$ cat src/rtl/div_unit_pkg.sv
// ============================================================================
// div_unit_pkg : shared types and constants for the signed divider
// Rev 1.0 - initial release
// ============================================================================
`default_nettype none

package div_unit_pkg;

    localparam int DIV_WIDTH = 32;
    localparam int DIV_ITERS = 32;
    localparam int CNT_W     = $clog2(DIV_ITERS);

    typedef enum logic [1:0] {
        IDLE = 2'd0,
        ITER = 2'd1,
        FIX  = 2'd2,
        DONE = 2'd3
    } div_state_t;

endpackage

`default_nettype wire

$ cat src/rtl/div_sign_fix.sv
// ============================================================================
// div_sign_fix : conditional two's-complement negation (abs value / result fix)
// Rev 1.0 - initial release
// ============================================================================
`default_nettype none

module div_sign_fix #(
    parameter int WIDTH = 32
) (
    input  logic [WIDTH-1:0] value,
    input  logic             negate,
    output logic [WIDTH-1:0] result
);

    assign result = negate ? ((~value) + WIDTH'(1)) : value;

endmodule

`default_nettype wire

$ cat src/rtl/div_unit.sv
// ============================================================================
// div_unit : 32-cycle restoring signed divider, quotient/remainder registered
// Rev 1.0 - initial release
// ============================================================================
`default_nettype none

module div_unit
    import div_unit_pkg::*;
#(
    parameter int WIDTH = DIV_WIDTH
) (
    input  logic             clock,
    input  logic             reset,
    input  logic [WIDTH-1:0] RegAOut,
    input  logic [WIDTH-1:0] RegBOut,
    input  logic             DivCtrl,
    output logic             DivDone,
    output logic             DivZero,
    output logic [WIDTH-1:0] DivHIOut,
    output logic [WIDTH-1:0] DivLOOut
);

    div_state_t       state, next_state;
    logic [CNT_W-1:0] count;
    logic [WIDTH-1:0] quo, rem, dvs;
    logic             q_neg, r_neg;

    logic [WIDTH-1:0] dvd_mag, dvs_mag, q_fixed, r_fixed;
    logic [WIDTH:0]   shifted;
    logic [WIDTH+1:0] trial;
    logic             trial_ok;
    logic             div_by_zero, last_iter;
    logic             load, trap, step, finish, clear_done;

    div_sign_fix #(.WIDTH(WIDTH)) u_abs_a (
        .value  (RegAOut),
        .negate (RegAOut[WIDTH-1]),
        .result (dvd_mag)
    );

    div_sign_fix #(.WIDTH(WIDTH)) u_abs_b (
        .value  (RegBOut),
        .negate (RegBOut[WIDTH-1]),
        .result (dvs_mag)
    );

    div_sign_fix #(.WIDTH(WIDTH)) u_fix_q (
        .value  (quo),
        .negate (q_neg),
        .result (q_fixed)
    );

    div_sign_fix #(.WIDTH(WIDTH)) u_fix_r (
        .value  (rem),
        .negate (r_neg),
        .result (r_fixed)
    );

    // Trial subtract carries an extra sign bit so a borrow is never lost.
    assign shifted     = {rem, quo[WIDTH-1]};
    assign trial       = {1'b0, shifted} - {2'b00, dvs};
    assign trial_ok    = ~trial[WIDTH+1];
    assign div_by_zero = (RegBOut == '0);
    assign last_iter   = (count == CNT_W'(DIV_ITERS - 1));

    always_ff @(posedge clock or negedge reset) begin
        if (!reset) begin
            state <= IDLE;
        end else begin
            state <= next_state;
        end
    end

    always_comb begin
        next_state = state;
        load       = 1'b0;
        trap       = 1'b0;
        step       = 1'b0;
        finish     = 1'b0;
        clear_done = 1'b0;
        case (state)
            IDLE: begin
                if (DivCtrl) begin
                    load = 1'b1;
                    if (div_by_zero) begin
                        trap       = 1'b1;
                        next_state = DONE;
                    end else begin
                        next_state = ITER;
                    end
                end
            end
            ITER: begin
                if (!DivCtrl) begin
                    next_state = IDLE;
                end else begin
                    step = 1'b1;
                    if (last_iter) begin
                        next_state = FIX;
                    end
                end
            end
            FIX: begin
                if (!DivCtrl) begin
                    next_state = IDLE;
                end else begin
                    finish     = 1'b1;
                    next_state = DONE;
                end
            end
            DONE: begin
                if (!DivCtrl) begin
                    clear_done = 1'b1;
                    next_state = IDLE;
                end
            end
            default: next_state = IDLE;
        endcase
    end

    always_ff @(posedge clock or negedge reset) begin
        if (!reset) begin
            quo      <= '0;
            rem      <= '0;
            dvs      <= '0;
            count    <= '0;
            q_neg    <= 1'b0;
            r_neg    <= 1'b0;
            DivDone  <= 1'b0;
            DivZero  <= 1'b0;
            DivHIOut <= '0;
            DivLOOut <= '0;
        end else begin
            if (load) begin
                quo     <= dvd_mag;
                dvs     <= dvs_mag;
                rem     <= '0;
                count   <= '0;
                q_neg   <= RegAOut[WIDTH-1] ^ RegBOut[WIDTH-1];
                r_neg   <= RegAOut[WIDTH-1];
                DivZero <= 1'b0;
            end
            // Zero divisor: flag completion now, leave the result registers alone.
            if (trap) begin
                DivDone <= 1'b1;
                DivZero <= 1'b1;
            end
            if (step) begin
                rem   <= trial_ok ? trial[WIDTH-1:0] : shifted[WIDTH-1:0];
                quo   <= {quo[WIDTH-2:0], trial_ok};
                count <= count + CNT_W'(1);
            end
            if (finish) begin
                DivLOOut <= q_fixed;
                DivHIOut <= r_fixed;
                DivDone  <= 1'b1;
                DivZero  <= 1'b0;
            end
            if (clear_done) begin
                DivDone <= 1'b0;
            end
        end
    end

endmodule

`default_nettype wire

$ cat config.mk
export PLATFORM = asap7
export DESIGN_NAME = div_unit
export DESIGN_NICKNAME = d
export VERILOG_FILES = /design/src/rtl/div_unit_pkg.sv /design/src/rtl/div_sign_fix.sv /design/src/rtl/div_unit.sv
export SDC_FILE = /design/constraint.sdc
export NUM_CORES = 1
export LEC_CHECK = 0
export ABC_CLOCK_PERIOD_IN_PS = 1500
export BUFFER_PORTS_ARGS = -buffer_cell BUFx4_ASAP7_75t_R
export CELL_PAD_IN_SITES_DETAIL_PLACEMENT = 0
export CELL_PAD_IN_SITES_GLOBAL_PLACEMENT = 1
export CORE_UTILIZATION = 45
export CORNER = TC
export CTS_CLUSTER_DIAMETER = 30
export DETAILED_ROUTE_END_ITERATION = 16
export GPL_ROUTABILITY_DRIVEN = 0
export PLACE_DENSITY_LB_ADDON = 0.12
export SKIP_CTS_REPAIR_TIMING = 1
export SLEW_MARGIN = 10
export SYNTH_ARGS = -nofsm -noshare
export SYNTH_HDL_FRONTEND = slang
export SYNTH_SLANG_ARGS = --single-unit
export TNS_END_PERCENT = 10
$ cat constraint.sdc
# times in ps, capacitances in fF
create_clock -name clock -period 1500 [get_ports clock]
set_input_delay 450 -clock clock [delete_from_list [all_inputs] [get_ports clock]]
set_output_delay 450 -clock clock [all_outputs]
set_load 5 [all_outputs]
$ cat asap7_excerpts/config.mk
# Some lines of asap7/config.mk
# A value set with ?= is a default, which the design's own settings replace.
export DONT_USE_CELLS          = *x1p*_ASAP7* *xp*_ASAP7*
export DONT_USE_CELLS          += SDF* ICG*
export PLACE_DENSITY ?= 0.60
export MIN_ROUTING_LAYER       ?= M2
export MIN_CLK_ROUTING_LAYER   ?= M4
export MAX_ROUTING_LAYER       ?= M7
$ cat asap7_excerpts/tech.lef
# Some lines of asap7/lef/asap7_tech_1x_201209.lef
LAYER M1
  TYPE ROUTING ;
  DIRECTION VERTICAL ;
  PITCH 0.036 ;
  WIDTH 0.018 ;
END M1
LAYER M2
  TYPE ROUTING ;
  DIRECTION HORIZONTAL ;
  WIDTH 0.018 ;
  PITCH 0.045 0.036 ;
END M2
LAYER M3
  TYPE ROUTING ;
  DIRECTION VERTICAL ;
  PITCH 0.036 ;
  WIDTH 0.018 ;
END M3
LAYER M4
  TYPE ROUTING ;
  DIRECTION HORIZONTAL ;
  PITCH 0.048 ;
  WIDTH 0.024 ;
END M4
LAYER M5
  TYPE ROUTING ;
  DIRECTION VERTICAL ;
  PITCH 0.048 ;
  WIDTH 0.024 ;
END M5
LAYER M6
  TYPE ROUTING ;
  DIRECTION HORIZONTAL ;
  PITCH 0.064 ;
  WIDTH 0.032 ;
END M6
LAYER M7
  TYPE ROUTING ;
  DIRECTION VERTICAL ;
  PITCH 0.064 ;
  WIDTH 0.032 ;
  TYPE ROUTING ;
  DIRECTION VERTICAL ;
END M7
# Some lines of asap7/lef/asap7sc7p5t_28_R_1x_220121a.lef
SITE asap7sc7p5t
  CLASS CORE ;
  SIZE 0.054 BY 0.270 ;
END asap7sc7p5t
$ cat asap7_excerpts/setRC.tcl
# Some lines of asap7/setRC.tcl
# Resistance in kohm and capacitance in fF, per um of wire. Final timing uses extracted values instead.
set_layer_rc -layer M2 -resistance 4.62311E-02 -capacitance 1.84542E-01
set_layer_rc -layer M3 -resistance 3.63251E-02 -capacitance 1.53955E-01
set_layer_rc -layer M4 -resistance 2.03083E-02 -capacitance 1.89434E-01
set_layer_rc -layer M5 -resistance 1.93005E-02 -capacitance 1.71593E-01
set_layer_rc -layer M6 -resistance 1.18619E-02 -capacitance 1.76146E-01
set_layer_rc -layer M7 -resistance 1.25311E-02 -capacitance 1.47030E-01
set_wire_rc -signal -resistance 3.23151E-02 -capacitance 1.73323E-01
set_wire_rc -clock -resistance 5.13971E-02 -capacitance 1.44549E-01
$ cat asap7_excerpts/cells.lib
/* Excerpt of the cell library that the flow read, with its values unchanged. It holds, for a
   selection of cell families, the type with the most instances after synthesis (run 1). It also
   covers part of the worst setup path after layout (run 1). Some of that path's arcs have their
   delay table, with only the index points near the path's slews and loads. Of an arc's conditions,
   only those that set its delay on the path are kept. Units and nominal conditions, the same in
   each file, are given once. Other cells, attributes and tables are omitted. */
/* asap7/lib/NLDM/asap7sc7p5t_AO_RVT_TT_nldm_211120.lib.gz */
library (asap7sc7p5t_AO_RVT_TT_nldm_211120) {
  delay_model : table_lookup;
  capacitive_load_unit (1,ff);
  leakage_power_unit : "1pW";
  time_unit : "1ps";
  voltage_unit : "1V";
  input_threshold_pct_fall : 50;
  input_threshold_pct_rise : 50;
  nom_temperature : 25;
  nom_voltage : 0.7;
  output_threshold_pct_fall : 50;
  output_threshold_pct_rise : 50;
  slew_lower_threshold_pct_fall : 10;
  slew_lower_threshold_pct_rise : 10;
  slew_upper_threshold_pct_fall : 90;
  slew_upper_threshold_pct_rise : 90;
  operating_conditions (PVT_0P7V_25C) {
    process : 1;
    temperature : 25;
    voltage : 0.7;
  }
  lu_table_template (delay_template_7x7_x1) {
    variable_1 : input_net_transition;
    variable_2 : total_output_net_capacitance;
  }
  cell (AO21x1_ASAP7_75t_R) {
    area : 0.08748;
    leakage_power () {
      value : 121.333;
    }
    pin (Y) {
      direction : output;
      function : "(A1 * A2) + (B)";
      max_capacitance : 46.08;
    }
    pin (A1) {
      direction : input;
      capacitance : 0.556025;
      rise_capacitance : 0.556025;
      fall_capacitance : 0.547479;
    }
    pin (A2) {
      direction : input;
      capacitance : 0.57002;
      rise_capacitance : 0.57002;
      fall_capacitance : 0.56961;
    }
    pin (B) {
      direction : input;
      capacitance : 0.570737;
      rise_capacitance : 0.56451;
      fall_capacitance : 0.570737;
    }
  }
  cell (AOI21x1_ASAP7_75t_R) {
    area : 0.11664;
    pin (Y) {
      direction : output;
      function : "(!A1 * !B) + (!A2 * !B)";
      max_capacitance : 23.04;
      timing () {
        related_pin : "B";
        timing_sense : negative_unate;
        timing_type : combinational;
        when : "(A1 * !A2)";
        cell_rise (delay_template_7x7_x1) {
          index_1 ("5, 10, 20, 40");
          index_2 ("0.36, 0.72");
          values ( \
            "8.80199, 10.2761", \
            "10.3047, 11.7541", \
            "13.0771, 14.8806", \
            "16.8376, 19.17" \
          );
        }
      }
    }
    pin (A1) {
      direction : input;
      capacitance : 1.11252;
      rise_capacitance : 1.09883;
      fall_capacitance : 1.11252;
    }
    pin (A2) {
      direction : input;
      capacitance : 0.963289;
      rise_capacitance : 0.963289;
      fall_capacitance : 0.962465;
    }
    pin (B) {
      direction : input;
      capacitance : 1.13437;
      rise_capacitance : 1.13437;
      fall_capacitance : 1.1324;
    }
  }
}
/* asap7/lib/NLDM/asap7sc7p5t_INVBUF_RVT_TT_nldm_220122.lib.gz */
library (asap7sc7p5t_INVBUF_RVT_TT_nldm_211120) {
  lu_table_template (delay_template_7x7_x1) {
    variable_1 : input_net_transition;
    variable_2 : total_output_net_capacitance;
  }
  cell (BUFx4_ASAP7_75t_R) {
    area : 0.10206;
    pin (Y) {
      direction : output;
      function : "A";
      max_capacitance : 184.32;
      timing () {
        related_pin : "A";
        timing_sense : positive_unate;
        timing_type : combinational;
        cell_fall (delay_template_7x7_x1) {
          index_1 ("5, 10, 20");
          index_2 ("2.88, 5.76");
          values ( \
            "26.2343, 29.8807", \
            "27.8941, 31.5193", \
            "31.4725, 35.1102" \
          );
        }
      }
    }
    pin (A) {
      direction : input;
      capacitance : 0.538751;
      rise_capacitance : 0.538751;
      fall_capacitance : 0.538594;
    }
  }
  cell (INVx1_ASAP7_75t_R) {
    area : 0.04374;
    leakage_power () {
      value : 51.1588;
    }
    pin (Y) {
      direction : output;
      function : "!A";
      max_capacitance : 46.08;
    }
    pin (A) {
      direction : input;
      capacitance : 0.619928;
      rise_capacitance : 0.619928;
      fall_capacitance : 0.619647;
    }
  }
}
/* asap7/lib/NLDM/asap7sc7p5t_OA_RVT_TT_nldm_211120.lib.gz */
library (asap7sc7p5t_OA_RVT_TT_nldm_211120) {
  lu_table_template (delay_template_7x7_x1) {
    variable_1 : input_net_transition;
    variable_2 : total_output_net_capacitance;
  }
  cell (OA211x2_ASAP7_75t_R) {
    area : 0.11664;
    pin (Y) {
      direction : output;
      function : "(A1 * B * C) + (A2 * B * C)";
      max_capacitance : 92.16;
      timing () {
        related_pin : "C";
        timing_sense : positive_unate;
        timing_type : combinational;
        when : "(A1 * A2 * B)";
        cell_fall (delay_template_7x7_x1) {
          index_1 ("5, 10, 20");
          index_2 ("1.44, 2.88");
          values ( \
            "37.0058, 41.0607", \
            "38.6479, 42.7264", \
            "42.104, 46.1781" \
          );
        }
      }
    }
    pin (A1) {
      direction : input;
      capacitance : 0.488092;
      rise_capacitance : 0.483123;
      fall_capacitance : 0.488092;
    }
    pin (A2) {
      direction : input;
      capacitance : 0.516908;
      rise_capacitance : 0.516651;
      fall_capacitance : 0.516908;
    }
    pin (B) {
      direction : input;
      capacitance : 0.393812;
      rise_capacitance : 0.393812;
      fall_capacitance : 0.387549;
    }
    pin (C) {
      direction : input;
      capacitance : 0.404454;
      rise_capacitance : 0.404454;
      fall_capacitance : 0.395856;
    }
  }
}
/* asap7/lib/NLDM/asap7sc7p5t_SEQ_RVT_TT_nldm_220123.lib */
library (asap7sc7p5t_SEQ_RVT_TT_nldm_220123) {
  cell (DFFASRHQNx1_ASAP7_75t_R) {
    area : 0.37908;
    leakage_power () {
      value : 288.555;
    }
    pin (QN) {
      direction : output;
      function : "IQN";
      max_capacitance : 46.08;
    }
    pin (CLK) {
      direction : input;
      capacitance : 0.462899;
      rise_capacitance : 0.462899;
      fall_capacitance : 0.461096;
    }
    pin (D) {
      direction : input;
      capacitance : 0.561679;
      rise_capacitance : 0.561679;
      fall_capacitance : 0.558755;
    }
    pin (RESETN) {
      direction : input;
      capacitance : 0.73979;
      rise_capacitance : 0.73979;
      fall_capacitance : 0.737324;
    }
    pin (SETN) {
      direction : input;
      capacitance : 1.07945;
      rise_capacitance : 1.07724;
      fall_capacitance : 1.07945;
    }
    ff (IQN,IQNN) {
      clear : "!SETN";
      clocked_on : "CLK";
      next_state : "!D";
      preset : "!RESETN";
    }
  }
}
/* asap7/lib/NLDM/asap7sc7p5t_SIMPLE_RVT_TT_nldm_211120.lib.gz */
library (asap7sc7p5t_SIMPLE_RVT_TT_nldm_211120) {
  lu_table_template (delay_template_7x7_x1) {
    variable_1 : input_net_transition;
    variable_2 : total_output_net_capacitance;
  }
  cell (AND2x2_ASAP7_75t_R) {
    area : 0.08748;
    leakage_power () {
      value : 149.786;
    }
    pin (Y) {
      direction : output;
      function : "(A * B)";
      max_capacitance : 92.16;
    }
    pin (A) {
      direction : input;
      capacitance : 0.483326;
      rise_capacitance : 0.483326;
      fall_capacitance : 0.470103;
    }
    pin (B) {
      direction : input;
      capacitance : 0.526322;
      rise_capacitance : 0.526025;
      fall_capacitance : 0.526322;
    }
  }
  cell (OR5x1_ASAP7_75t_R) {
    area : 0.11664;
    pin (Y) {
      direction : output;
      function : "(A) + (B) + (C) + (D) + (E)";
      max_capacitance : 46.08;
      timing () {
        related_pin : "D";
        timing_sense : positive_unate;
        timing_type : combinational;
        cell_fall (delay_template_7x7_x1) {
          index_1 ("20, 40, 80");
          index_2 ("0.72, 1.44, 2.88, 5.76, 11.52");
          values ( \
            "47.8468, 52.3726, 59.6515, 71.5095, 92.0576", \
            "51.3961, 55.9351, 63.1926, 75.0521, 95.6129", \
            "56.8545, 61.5112, 68.937, 80.9289, 101.544" \
          );
        }
      }
      timing () {
        related_pin : "E";
        timing_sense : positive_unate;
        timing_type : combinational;
        cell_fall (delay_template_7x7_x1) {
          index_1 ("10, 20, 40, 80");
          index_2 ("1.44, 2.88, 5.76, 11.52");
          values ( \
            "51.051, 58.3369, 70.1981, 90.7104", \
            "52.9409, 60.2208, 72.0801, 92.6114", \
            "56.1852, 63.4548, 75.3126, 95.836", \
            "61.1164, 68.4875, 80.4544, 101.062" \
          );
        }
      }
    }
    pin (A) {
      direction : input;
      capacitance : 0.516661;
      rise_capacitance : 0.516661;
      fall_capacitance : 0.515297;
    }
    pin (B) {
      direction : input;
      capacitance : 0.469667;
      rise_capacitance : 0.458156;
      fall_capacitance : 0.469667;
    }
    pin (C) {
      direction : input;
      capacitance : 0.468006;
      rise_capacitance : 0.456165;
      fall_capacitance : 0.468006;
    }
    pin (D) {
      direction : input;
      capacitance : 0.468636;
      rise_capacitance : 0.457041;
      fall_capacitance : 0.468636;
    }
    pin (E) {
      direction : input;
      capacitance : 0.505944;
      rise_capacitance : 0.493509;
      fall_capacitance : 0.505944;
    }
  }
  cell (XNOR2x2_ASAP7_75t_R) {
    area : 0.16038;
    leakage_power () {
      value : 236.537;
    }
    pin (Y) {
      direction : output;
      function : "(A * B) + (!A * !B)";
      max_capacitance : 92.16;
    }
    pin (A) {
      direction : input;
      capacitance : 0.972655;
      rise_capacitance : 0.968393;
      fall_capacitance : 0.972655;
    }
    pin (B) {
      direction : input;
      capacitance : 0.940348;
      rise_capacitance : 0.940348;
      fall_capacitance : 0.83577;
    }
  }
}
---- After elaboration in Yosys (flattened, before gate mapping) ----
Cells that the tools add are included.
Widths: inputs -> output; s select.
storage, ports and cells
  word-level logic and storage cells ...... 69
  output and inout port bits .............. 66
  register bits ........................... 171
  input port bits ......................... 67
operators by class
  add/subtract/negate cells ............... 6
  bitwise operators ....................... 6
  equality and inequality tests ........... 7
  reduce and logical (&&, ||, !) cells .... 6
  multiplexer cells ....................... 33
operators with widths
  kind                   number
  $mux 32                9
  $add 32x1->32 const B  4
  $not 32->32            4
  $sub 33x32->34         1
  $logic_not 32->1       1
  $mux 1                 15
  $mux 2                 6
  $mux 5                 2
  $pmux 2 s4             1
  $reduce_bool 3->1      2
  $add 5x1->5 const B    1
  $eq 5x5->1 const B     1
  $eq 2x2->1 const B     2
  $ne 2x2->1 const B     2
  $ne 3x3->1 const B     1
  $reduce_and 3->1       1
  $eq 2x1->1 const B     1
  $logic_not 2->1        1
  $reduce_bool 2->1      1
  $not 1->1              1
  $xor 1x1->1            1

---- Logic depth before layout (Yosys ltp) ----
Gate-level depths: netlist (run 1).
  depth after elaboration ................. 7
  gate-level depth with buffers ........... 13
  gate-level depth less buffers ........... 12

---- Cells and area by module ----
From an unflattened synthesis (run 1), not the netlist that was laid out.
unflattened totals
  cells, all modules ...................... 1,500
  area total of the unflattened synthesis .. 202.443 um2
modules (own cells, without submodules)
  module        instances  sequential area each (um2)  cells each  area each (um2)
  div_unit      1          64.823                      1,068       149.839
  div_sign_fix  4          0.000                       108         13.151

---- Worst setup path after synthesis (run 1) ----
Ideal clock, no wire load.
  path type ............................... input port to flip-flop
  start point ............................. input RegAOut[3]
  end point ............................... register quo[31]
  arrival time ............................ 847.9 ps
  stages on the path ...................... 8
  path buffers ............................ 0
  library setup time ...................... 25.4 ps
  required time ........................... 1,474.6 ps
  path slack .............................. 626.8 ps
  cells stage by stage .................... OR5x1 OR5x1 OR5x1 OR5x1 OR5x1 OR5x1 OA211x2 AOI21x1
on the way
  word-level cells in the longest chain between the ends .. 5
RTL lines
  item                    RTL line            source
  start: declaration      div_unit.sv:14      input logic [WIDTH-1:0] RegAOut,
  $not 32->32             div_sign_fix.sv:15  assign result = negate ? ((~value) + WIDTH'(1)) : value;
  $add 32x1->32           div_sign_fix.sv:15
  $mux 32                 div_sign_fix.sv:15
  $mux 32                 div_unit.sv:134     if (load) begin
  $mux 32                 div_unit.sv:148     if (step) begin
  end signal: assignment  div_unit.sv:135     quo <= dvd_mag;
  end signal: assignment  div_unit.sv:150     quo <= {quo[WIDTH-2:0], trial_ok};
  end: declaration        div_unit.sv:25      logic [WIDTH-1:0] quo, rem, dvs;
Every way passes these cells. The select of a mux whose other input is x is not followed.
A chain may end at the register's enable or synchronous reset.

---- Worst setup path in the final report (run 1) ----
Same ends and word-level chain as after synthesis.

---- The excerpt's cells in the synthesized netlist (run 1) ----
instances and area
  cell                           number  total area (um2)
  DFFASRHQNx1                    171     64.823
  AO21x1                         163     14.259
  INVx1                          143     6.255
  XNOR2x2                        124     19.887
  AND2x2                         110     9.623
  OA211x2                        32      3.732
  AOI21x1                        22      2.566
  OR5x1                          11      1.283
  types not in the excerpt (29)  705     73.760
  all cells                      1,481   196.188

---- Slew, load and delay along the final worst setup path (run 1) ----
With extracted wires. A load is pins plus wire; the timer also models wire resistance, so a delay can differ from the table's value at that load.
start of the path
  path type ............................... input port to flip-flop
  input arrival ........................... 450.0 ps
arc by arc
  cell     pins    edge in and out  input wire delay (ps)  slew at the input (ps)  load (fF)  cell delay (ps)
  BUFx4    A to Y  fall to fall     0.0                    0.1                     2.86       24.5
  OR5x1    E to Y  fall to fall     0.3                    13.1                    4.76       65.8
  OR5x1    E to Y  fall to fall     1.6                    47.7                    2.99       64.7
  OR5x1    E to Y  fall to fall     0.4                    33.2                    4.81       69.8
  OR5x1    D to Y  fall to fall     1.0                    47.3                    3.74       67.5
  OR5x1    E to Y  fall to fall     0.5                    39.0                    1.79       57.8
  OR5x1    D to Y  fall to fall     0.1                    24.4                    0.46       47.0
  OA211x2  C to Y  fall to fall     0.0                    15.6                    1.26       40.0
  AOI21x1  B to Y  fall to rise     0.1                    18.9                    0.62       14.1
at the end point
  arrival time ............................ 905.2 ps
  required time ........................... 1,563.2 ps
  path slack .............................. 658.0 ps

==> flow_summary.ini, run 1 <==
[drt]
via_per_inst = 7.70
wirelength_um = 4580
ant_nets = 0
wire_per_inst_um = 2.43
routed-wl-m4_um = 331
highest_layer = M5
routed-via-count = 14500
m3WireLength_um = 2030
drtIter0Drc = 410
drc = 0
wl_m2_um = 2130
first_pass_iters = 4

[setup_path]
cpPeakStageDelay_ps = 70
path_cells = BUFx4, OR5x1, OR5x1, OR5x1, OR5x1, OR5x1, OR5x1, OA211x2, AOI21x1
endpoint_kind = flip-flop
path_class = input pin to flip-flop
critPathMaxFanout = 6
slowest_stage = OR5x1
crit_path_start_kind = input pin
crit_required_ps = 1563
cpMostUsedCell = OR5x1
arrival_ps = 905

[logic_synthesis]
synth-warning-count = 1
yosys_register_bits = 171
syn_area_per_cell_um2 = 0.132
postSynthCellCount = 1481
synth_cell_types = 37
syn-cell-area_um2 = 196
seq_area_frac_synth = 0.330

[sta]
slew_viol_final = 0
rsz0062_at_grt = false
fmax_mhz = 1190
setup_ws_ps = 658
fin_crit_sh = 0.561
maxSlewHeadroom = 0.0992
worst_pin_slew_ps = 288
fin_setup_tns_ps = 0
skew_ps = 7.56
finalSetupViolCount = 0
hold_viol = 0
min_period_ps = 842

[pwr]
p_int_w = 0.000308
comb_power_share = 0.431
seq_power_share = 0.339
swShare = 0.385
power.density_nw_per_um2 = 2250
switchingPower_w = 0.000193
peakVddDrop_mv = 1.39
p_leak_nw = 173
pwr-share-clk = 0.231

[global_route]
grt_overflow_total = 0
grt_max_degree = 102
grt_pass1_wl_um = 7020
grtUsageTotal = 0.105
grt_pass1_vias = 12600

[floorplan]
die_w_um = 22.9
die_y_um = 22.9
ioPinCount = 133
fp-row-count = 77
initial_core_util = 0.453
die_area_um2 = 523
fp.coreArea_um2 = 433

[finish]
seqCellArea_um2 = 64.8
n_fill_cell = 2446
layout.nets = 1786
syn_to_final_growth_pct = 13.5
final_cell_mix = 171 x DFFASRHQNx1, 171 x TIEHIx1, 163 x AO21x1
drive_above_1_share = 0.371
multi_input_area_um2 = 118
final_core_util = 0.514
diodes = 0

[clock_network]
cts_buffer_depth = 2
cts_tree = built
clock-sinks = 171
clockRootBuffer = BUFx4
clock_latency_ps = 91
cts_buffers = 17
cts.clk_slew.worst_paths_ps = 20
htreeDepth = 4

[placement]
place_worst_setup_slack_ps = 573
place_hpwl_um = 3460
io_buffers = 132

[run_status]
status = complete, no violations

[flow_run]
timing.max_cap.violations = 0

[worst_hold_path]
hold_path.class = flip-flop to flip-flop
==> power groups by stage <==
| stage | logic [W] | clock network (W) | registers, W |
|---|---|---|---|
| 2_1_floorplan | 0.000173 | 0 | 0.000163 |
| 4_1_cts | 0.000217 | 0.000117 | 0.000170 |
| 5_1_grt | 0.000226 | 0.000122 | 0.000172 |
| 3_5_place_dp | 0.000216 | 0 | 0.000172 |
| 6_report | 0.000216 | 0.000116 | 0.000170 |
| 3_3_place_gp | 0.000215 | 0 | 0.000172 |
==> sequential cells by signal (all words and copies together) (netlist names) <==
register  cells
DivHIOut     32
DivLOOut     32
dvs          32
quo          32
rem          32
count         5
state         2
DivDone       1
DivZero       1
q_neg         1
r_neg         1
==> cell type report <==
cell class	count	area share
tap	154	0.0202
clock buffer	18	0.0159
multi-input combinational	1071	0.530
inverter	143	0.0281
sequential	171	0.291
tie	171	0.0336
clock inverter	13	0.0142
timing repair buffer	143	0.0666
==> per-stage QoR <==
step                hold WS (ps)  instances  instance area, µm²  power, W
floorplan                   60.8       1651                 204  0.000335
global placement            67.0       1852                 216  0.000387
detailed placement          67.2       1852                 216  0.000388
CTS                         67.1       1883                 222  0.000504
global route                71.3       1884                 223  0.000519
finish                      68.4       1884                 223  0.000501
==> metal layers <==
| metal | GRT usage | vias up |
|---|---|---|
| M1 | - | 5427 |
| M2 | 0.286 | 8272 |
| M3 | 0.187 | 739 |
| M4 | 0.0225 | 76 |
| M5 | 0.0202 | 0 |
| M6 | 0 | 0 |
| M7 | 0 | - |
==> worst max-delay path, delay by kind of cell <==
family          cells  cell delay (ps)
compound gates      2               54
buf+inv             1               25
simple gates        6              373
==> cell families (layout without fill, tap and decap cells) <==
kind of cell,Yosys count,count (layout),synth area share
AOI/OAI and AO/OA,445,445,0.251
xor gates and xnor gates,162,162,0.132
adders and majority gates,12,12,0.00840
buffers and inverters,238,317,0.0673
DFF,171,171,0.330
other,1,171,0.000223
and+or+nand+nor,452,452,0.210
==> worst paths after layout <==
kind                                startpoint                       end  slack, ps  cells after the start
min in group asynchronous                reset  DivLOOut[16]$_DFFE_PN0P_        379                      1
max in group asynchronous                reset       rem[12]$_DFFE_PN0P_        921                      3
min                        quo[15]$_DFFE_PN0P_       quo[15]$_DFFE_PN0P_         68                      1
max                                 RegAOut[3]       quo[31]$_DFFE_PN0P_        658                      9
max reg2reg                 rem[0]$_DFFE_PN0P_       rem[10]$_DFFE_PN0P_        885                     10
min reg2reg                quo[15]$_DFFE_PN0P_       quo[15]$_DFFE_PN0P_         68                      1
==> cell usage after synthesis <==
cell type / instances / share of area
BUFx2: 94 / 0.035
AO31x2: 6 / 0.0071
OR3x1: 61 / 0.027
MAJx2: 11 / 0.0074
AND2x2: 110 / 0.049
NOR3x1: 1 / 0.00082
FAx1: 1 / 0.0010
AOI211x1: 8 / 0.0071
OA31x2: 11 / 0.012
XNOR2x2: 124 / 0.10
NOR2x1: 17 / 0.0076
AO211x2: 3 / 0.0036
AO22x1: 12 / 0.0080
OA22x2: 1 / 0.00074
BUFx3: 1 / 0.00045
OR2x2: 35 / 0.016
AO32x1: 31 / 0.018
OA221x2: 1 / 0.0012
OAI21x1: 46 / 0.027
AO21x1: 163 / 0.073
AND4x1: 23 / 0.012
DFFASRHQNx1: 171 / 0.33
OAI22x1: 1 / 0.00074
XOR2x2: 38 / 0.031
OA222x2: 1 / 0.00089
AO221x1: 13 / 0.0097
AOI21x1: 22 / 0.013
OA211x2: 32 / 0.019
INVx1: 143 / 0.032
OR5x1: 11 / 0.0065
TIEHIx1: 1 / 0.00022
OA21x2: 94 / 0.049
NAND3x1: 6 / 0.0049
AND5x1: 10 / 0.0059
OR4x1: 20 / 0.010
AND3x1: 72 / 0.032
NAND2x1: 86 / 0.038
Power figures use the tool's default switching activity.
==> run 2: changes to the inputs <==
- ABC_AREA: not set -> 1
- ABC_CLOCK_PERIOD_IN_PS: 1500 -> 755
- CORE_UTILIZATION: 45 -> 44
- clock period: 1500 -> 755 ps (I/O delays scaled with it)
==> flow_summary.ini, run 2 <==
[floorplan]
ioPinCount = 133
die_area_um2 = 567
die_w_um = 23.8
fp.coreArea_um2 = 470
initial_core_util = 0.446
die_y_um = 23.8
fp-row-count = 80

[sta]
worst_pin_slew_ps = 264
fin_crit_sh = 0.669
maxSlewHeadroom = 0.176
hold_viol = 0
fin_setup_tns_ps = 0
fmax_mhz = 1980
rsz0062_at_grt = false
skew_ps = 7.12
finalSetupViolCount = 0
slew_viol_final = 0
min_period_ps = 505

[logic_synthesis]
yosysTopAreaCellShare = 0.309
synth_cell_types = 35
ys_async_sr_fraction = 1.00
synth_compound_area_frac = 0.259
synthTopCellsByCount = 266 x INVx1, 202 x AO21x1, 198 x NOR2x1, 171 x DFFASRHQNx1, 156 x OAI21x1
synth_comb_area_leader = compound AO/OA/AOI/OAI gates
synthXorXnorAreaFrac = 0.103
post-synth-top-count-cell = INVx1
syn_area_per_cell_um2 = 0.123
synth-warning-count = 1
yosysTopAreaCell = DFFASRHQNx1
yosys_register_bits = 171
synthTopCellsByArea = DFFASRHQNx1 31%, OAI21x1 8.7%, AO21x1 8.4%, NOR2x1 8.3%, XOR2x2 6.8%
ys.flop_type = DFFASRHQNx1
postSynthCellCount = 1709
synthSimpleGateAreaFrac = 0.240
seq_area_frac_synth = 0.309
syn-cell-area_um2 = 210
synth_fa_ha_area_frac = 0.00223

[run_status]
status = complete, no violations

[setup_path]
crit_required_ps = 804
path_class = input pin to flip-flop
arrival_ps = 555
crit_path_start_kind = input pin
endpoint_kind = flip-flop
critPathMaxFanout = 34

[clock_network]
htreeDepth = 4
cts_tree = built
clock-sinks = 171
cts.clk_slew.worst_paths_ps = 14
clockRootBuffer = BUFx8
clock_latency_ps = 82
cts_buffer_depth = 2
cts_buffers = 17

[global_route]
grt_pass1_wl_um = 7320
grt_max_degree = 110
grtUsageTotal = 0.102
grt_overflow_total = 0
grt_pass1_vias = 13500

[drt]
routed-via-count = 14800
via_per_inst = 6.90
drc = 0
wire_per_inst_um = 2.19
ant_nets = 0
drtIter0Drc = 261
first_pass_iters = 4
wirelength_um = 4680

[pwr]
peakVddDrop_mv = 4.53
p_leak_nw = 165
power.density_nw_per_um2 = 8230

[flow_run]
timing.max_cap.violations = 0

[finish]
layout.nets = 2035
syn_to_final_growth_pct = 13.6
final_common_cell = INVx1
drive_above_1_share = 0.246
final_core_util = 0.507
final_cell_mix = 264 x INVx1, 202 x AO21x1, 198 x NOR2x1
fin_area_um2 = 238
diodes = 0

[placement]
place_area_um2 = 230
io_buffers = 132
place_hpwl_um = 3690

[worst_hold_path]
hold_path.class = flip-flop to flip-flop
-- run 2: changes by cell type in the layout (fill, tap and decap cells not counted), sizes merged, moves of 42 or more --
cell   delta
AOI21    +42
OAI21   +110
NOR2    +181
OR3      -44
OA21     -49
INV     +134
XOR2     +51
XNOR2    -78
-- run 2: final cells by class --
type	count	area, µm²
sequential	171	64.8
clock inverter	9	1.17
tap	160	4.67
fill	2648	232
tie	171	7.48
timing repair buffer	143	15.0
clock buffer	23	6.21
multi-input combinational	1189	127
inverter	274	12.1
-- run 2: worst paths after layout --
kind | startpoint | endpoint | slack, ps | cells past startpoint
hold reg to reg | quo[4]$_DFFE_PN0P_ | quo[4]$_DFFE_PN0P_ | 60 | 1
setup / recovery | DivCtrl | quo[20]$_DFFE_PN0P_ | 250 | 6
setup reg to reg | rem[5]$_DFFE_PN0P_ | rem[12]$_DFFE_PN0P_ | 299 | 11
max in group asynchronous | reset | DivLOOut[16]$_DFFE_PN0P_ | 456 | 2
hold / removal | quo[4]$_DFFE_PN0P_ | quo[4]$_DFFE_PN0P_ | 60 | 1
min in group asynchronous | reset | dvs[23]$_DFFE_PN0P_ | 149 | 1
-- run 2: power breakdown --
part	internal, W	switching (W)	leakage [nW]
clock	0.000179	0.000122	10.9
combinational	0.000533	0.000644	126
sequential	0.000369	0.000113	28.6
total	0.00108	0.000879	165
-- run 2: logic make-up after synthesis --
| group | Yosys count |
|---|---|
| AND/OR/NAND/NOR | 540 |
| buffers and inverters | 348 |
| adder cells (fa/ha/maj) | 3 |
| flip-flops | 171 |
| AO/OA/AOI/OAI | 511 |
| XOR/XNOR | 135 |
| other | 1 |
-- run 2: per-layer routing --
metal / GRT usage / vias to the layer above / routed length (µm)
M7: 0 / - / 0
M6: 0 / 0 / 0
M5: 0.0187 / 0 / 93
M4: 0.0208 / 75 / 314
M3: 0.179 / 625 / 2010
M2: 0.282 / 8243 / 2260
M1: - / 5829 / -
-- run 2: per-stage QoR --
stage | setup slack (ps) | power, W | instances | hold slack (ps)
2_1_floorplan | 265 | 0.00147 | 1879 | 55.9
3_3_place_gp | 183 | 0.00166 | 2107 | 60.3
3_5_place_dp | 182 | 0.00167 | 2107 | 59.7
4_1_cts | 262 | 0.00197 | 2139 | 59.7
5_1_grt | 244 | 0.00204 | 2140 | 62.7
6_report | 250 | 0.00196 | 2140 | 60.5
-- run 2: critical path: stages --
cell and delay (ps):
BUFx4 33, AND2x2 68, INVx1 123, AO21x1 49, AO21x1 25, OAI21x1 8
==> run 3: changes to the inputs <==
- ABC_AREA: 1 -> 0
- ABC_CLOCK_PERIOD_IN_PS: 755 -> 500
- CORE_UTILIZATION: 44 -> 45
- clock period: 755 -> 500 ps (I/O delays scaled with it)
==> flow_summary.ini, run 3 (synthesis results as in run 1) <==
[run_status]
status = complete, no violations

[finish]
syn_to_final_growth_pct = 16.7
fin_cells = 1966
fin_area_um2 = 229
final_cell_mix = 171 x DFFASRHQNx1, 171 x TIEHIx1, 163 x AO21x1
n_fill_cell = 2388
diodes = 0
final_core_util = 0.528
layout.nets = 1869
drive_above_1_share = 0.399

[setup_path]
reg2reg_from = rem[1]$_DFFE_PN0P_
slowest_stage = DFFASRHQNx1
worstSetupStartpoint = rem[1]$_DFFE_PN0P_
cpPeakStageDelay_ps = 75
path_class = flip-flop to flip-flop
crit_path_start_kind = flip-flop
arrival_ps = 555
setup.worst_path.end = rem[15]$_DFFE_PN0P_
cp_num_buf_inv = 2
cp.depth = 10
path_cells = INVx1, OA211x2, OR3x1, AO21x1, AO221x1, AO32x1, NOR2x1, BUFx6f, OR3x1, AO32x1
crit_family = compound AO/OA/AOI/OAI gates
endpoint_kind = flip-flop
r2r_cells = 10
critPathMaxFanout = 20
crit_required_ps = 569
r2r-end = rem[15]$_DFFE_PN0P_
reg2reg_setup_slack_ps = 13

[sta]
slew_viol_final = 0
fmax_mhz = 2060
finalSetupViolCount = 0
worst_pin_slew_ps = 136
min_period_ps = 487
maxSlewHeadroom = 0.576
hold_viol = 0
fin_crit_sh = 0.973
fin_setup_tns_ps = 0
skew_ps = 6.07
rsz0062_at_grt = false

[clock_network]
cts.clk_slew.worst_paths_ps = 17
cts_buffer_depth = 2
htreeDepth = 4
clock_latency_ps = 89
cts_buffers = 17
cts_tree = built
clockRootBuffer = BUFx4
clock-sinks = 171

[floorplan]
initial_core_util = 0.453
fp.coreArea_um2 = 433
ioPinCount = 133
die_area_um2 = 523
die_w_um = 22.9
fp-row-count = 77
die_y_um = 22.9

[global_route]
grt_max_degree = 69
grt_pass1_vias = 13100
grtUsageTotal = 0.109
grt_pass1_wl_um = 7290
grt_overflow_total = 0

[drt]
routed-via-count = 14800
wirelength_um = 4780
via_per_inst = 7.53
wire_per_inst_um = 2.43
drc = 0
first_pass_iters = 4
ant_nets = 0
drtIter0Drc = 330

[pwr]
peakVddDrop_mv = 3.45
power_w = 0.00152
p_leak_nw = 187
power.density_nw_per_um2 = 6650

[worst_hold_path]
hold_path.class = flip-flop to flip-flop

[placement]
io_buffers = 132
place_hpwl_um = 3730
place_area_um2 = 224
dp_cells = 1936

[flow_run]
timing.max_cap.violations = 0
## run 3: cell count changes in the layout (fill, tap and decap cells not counted), moves of 39 or more
cell,change
NOR2x1,-181
INVx1,-121
OAI21x1,-110
XNOR2x2,+79
BUFx3,+76
XOR2x2,-51
OA21x2,+49
OR3x1,+44
AOI21x1,-42
AO21x1,-39
## run 3: area by class of cell
cell class	instances	area [µm²]	share of cell area
inverters	143	6.25	0.0273
multi-input cells	1071	118	0.516
clock inverters	10	1.40	0.00612
repair buffers	226	22.3	0.0976
clock buffers	20	3.98	0.0174
tie cells	171	7.48	0.0327
flip-flops and latches	171	64.8	0.283
well taps	154	4.49	0.0196
## run 3: through the flow
step,setup WS [ps],hold slack [ps]
after floorplan,-46.0,60.8
after global placement,-54.9,67.7
after detailed placement,-56.5,66.4
after CTS,26.2,68.8
after global routing,7.64,67.5
final,13.4,69.0
## run 3: how the worst min path moves through the flow
stage / startpoint / to / slack, ps / cells past startpoint
3_3_place_gp: DivLOOut[24]$_DFFE_PN0P_ / DivLOOut[24]$_DFFE_PN0P_ / 68 / 1
6_report: DivLOOut[24]$_DFFE_PN0P_ / DivLOOut[24]$_DFFE_PN0P_ / 69 / 1
5_1_grt: reset / DivLOOut[9]$_DFFE_PN0P_ / 68 / 1
4_1_cts: quo[31]$_DFFE_PN0P_ / quo[31]$_DFFE_PN0P_ / 69 / 1
2_1_floorplan: DivLOOut[24]$_DFFE_PN0P_ / DivLOOut[24]$_DFFE_PN0P_ / 61 / 1
3_5_place_dp: DivLOOut[24]$_DFFE_PN0P_ / DivLOOut[24]$_DFFE_PN0P_ / 66 / 1
## run 3: where the power goes
part           internal (W)  switching (W)
clock              0.000176       0.000166
sequential         0.000427      0.0000757
combinational      0.000346       0.000331
## run 3: routing by layer
metal,GRT usage,wire length [µm],vias up
M5,0.0194,74,0
M4,0.0301,436,73
M6,0,0,0
M1,-,-,5592
M3,0.185,2030,759
M7,0,0,-
M2,0.306,2230,8381
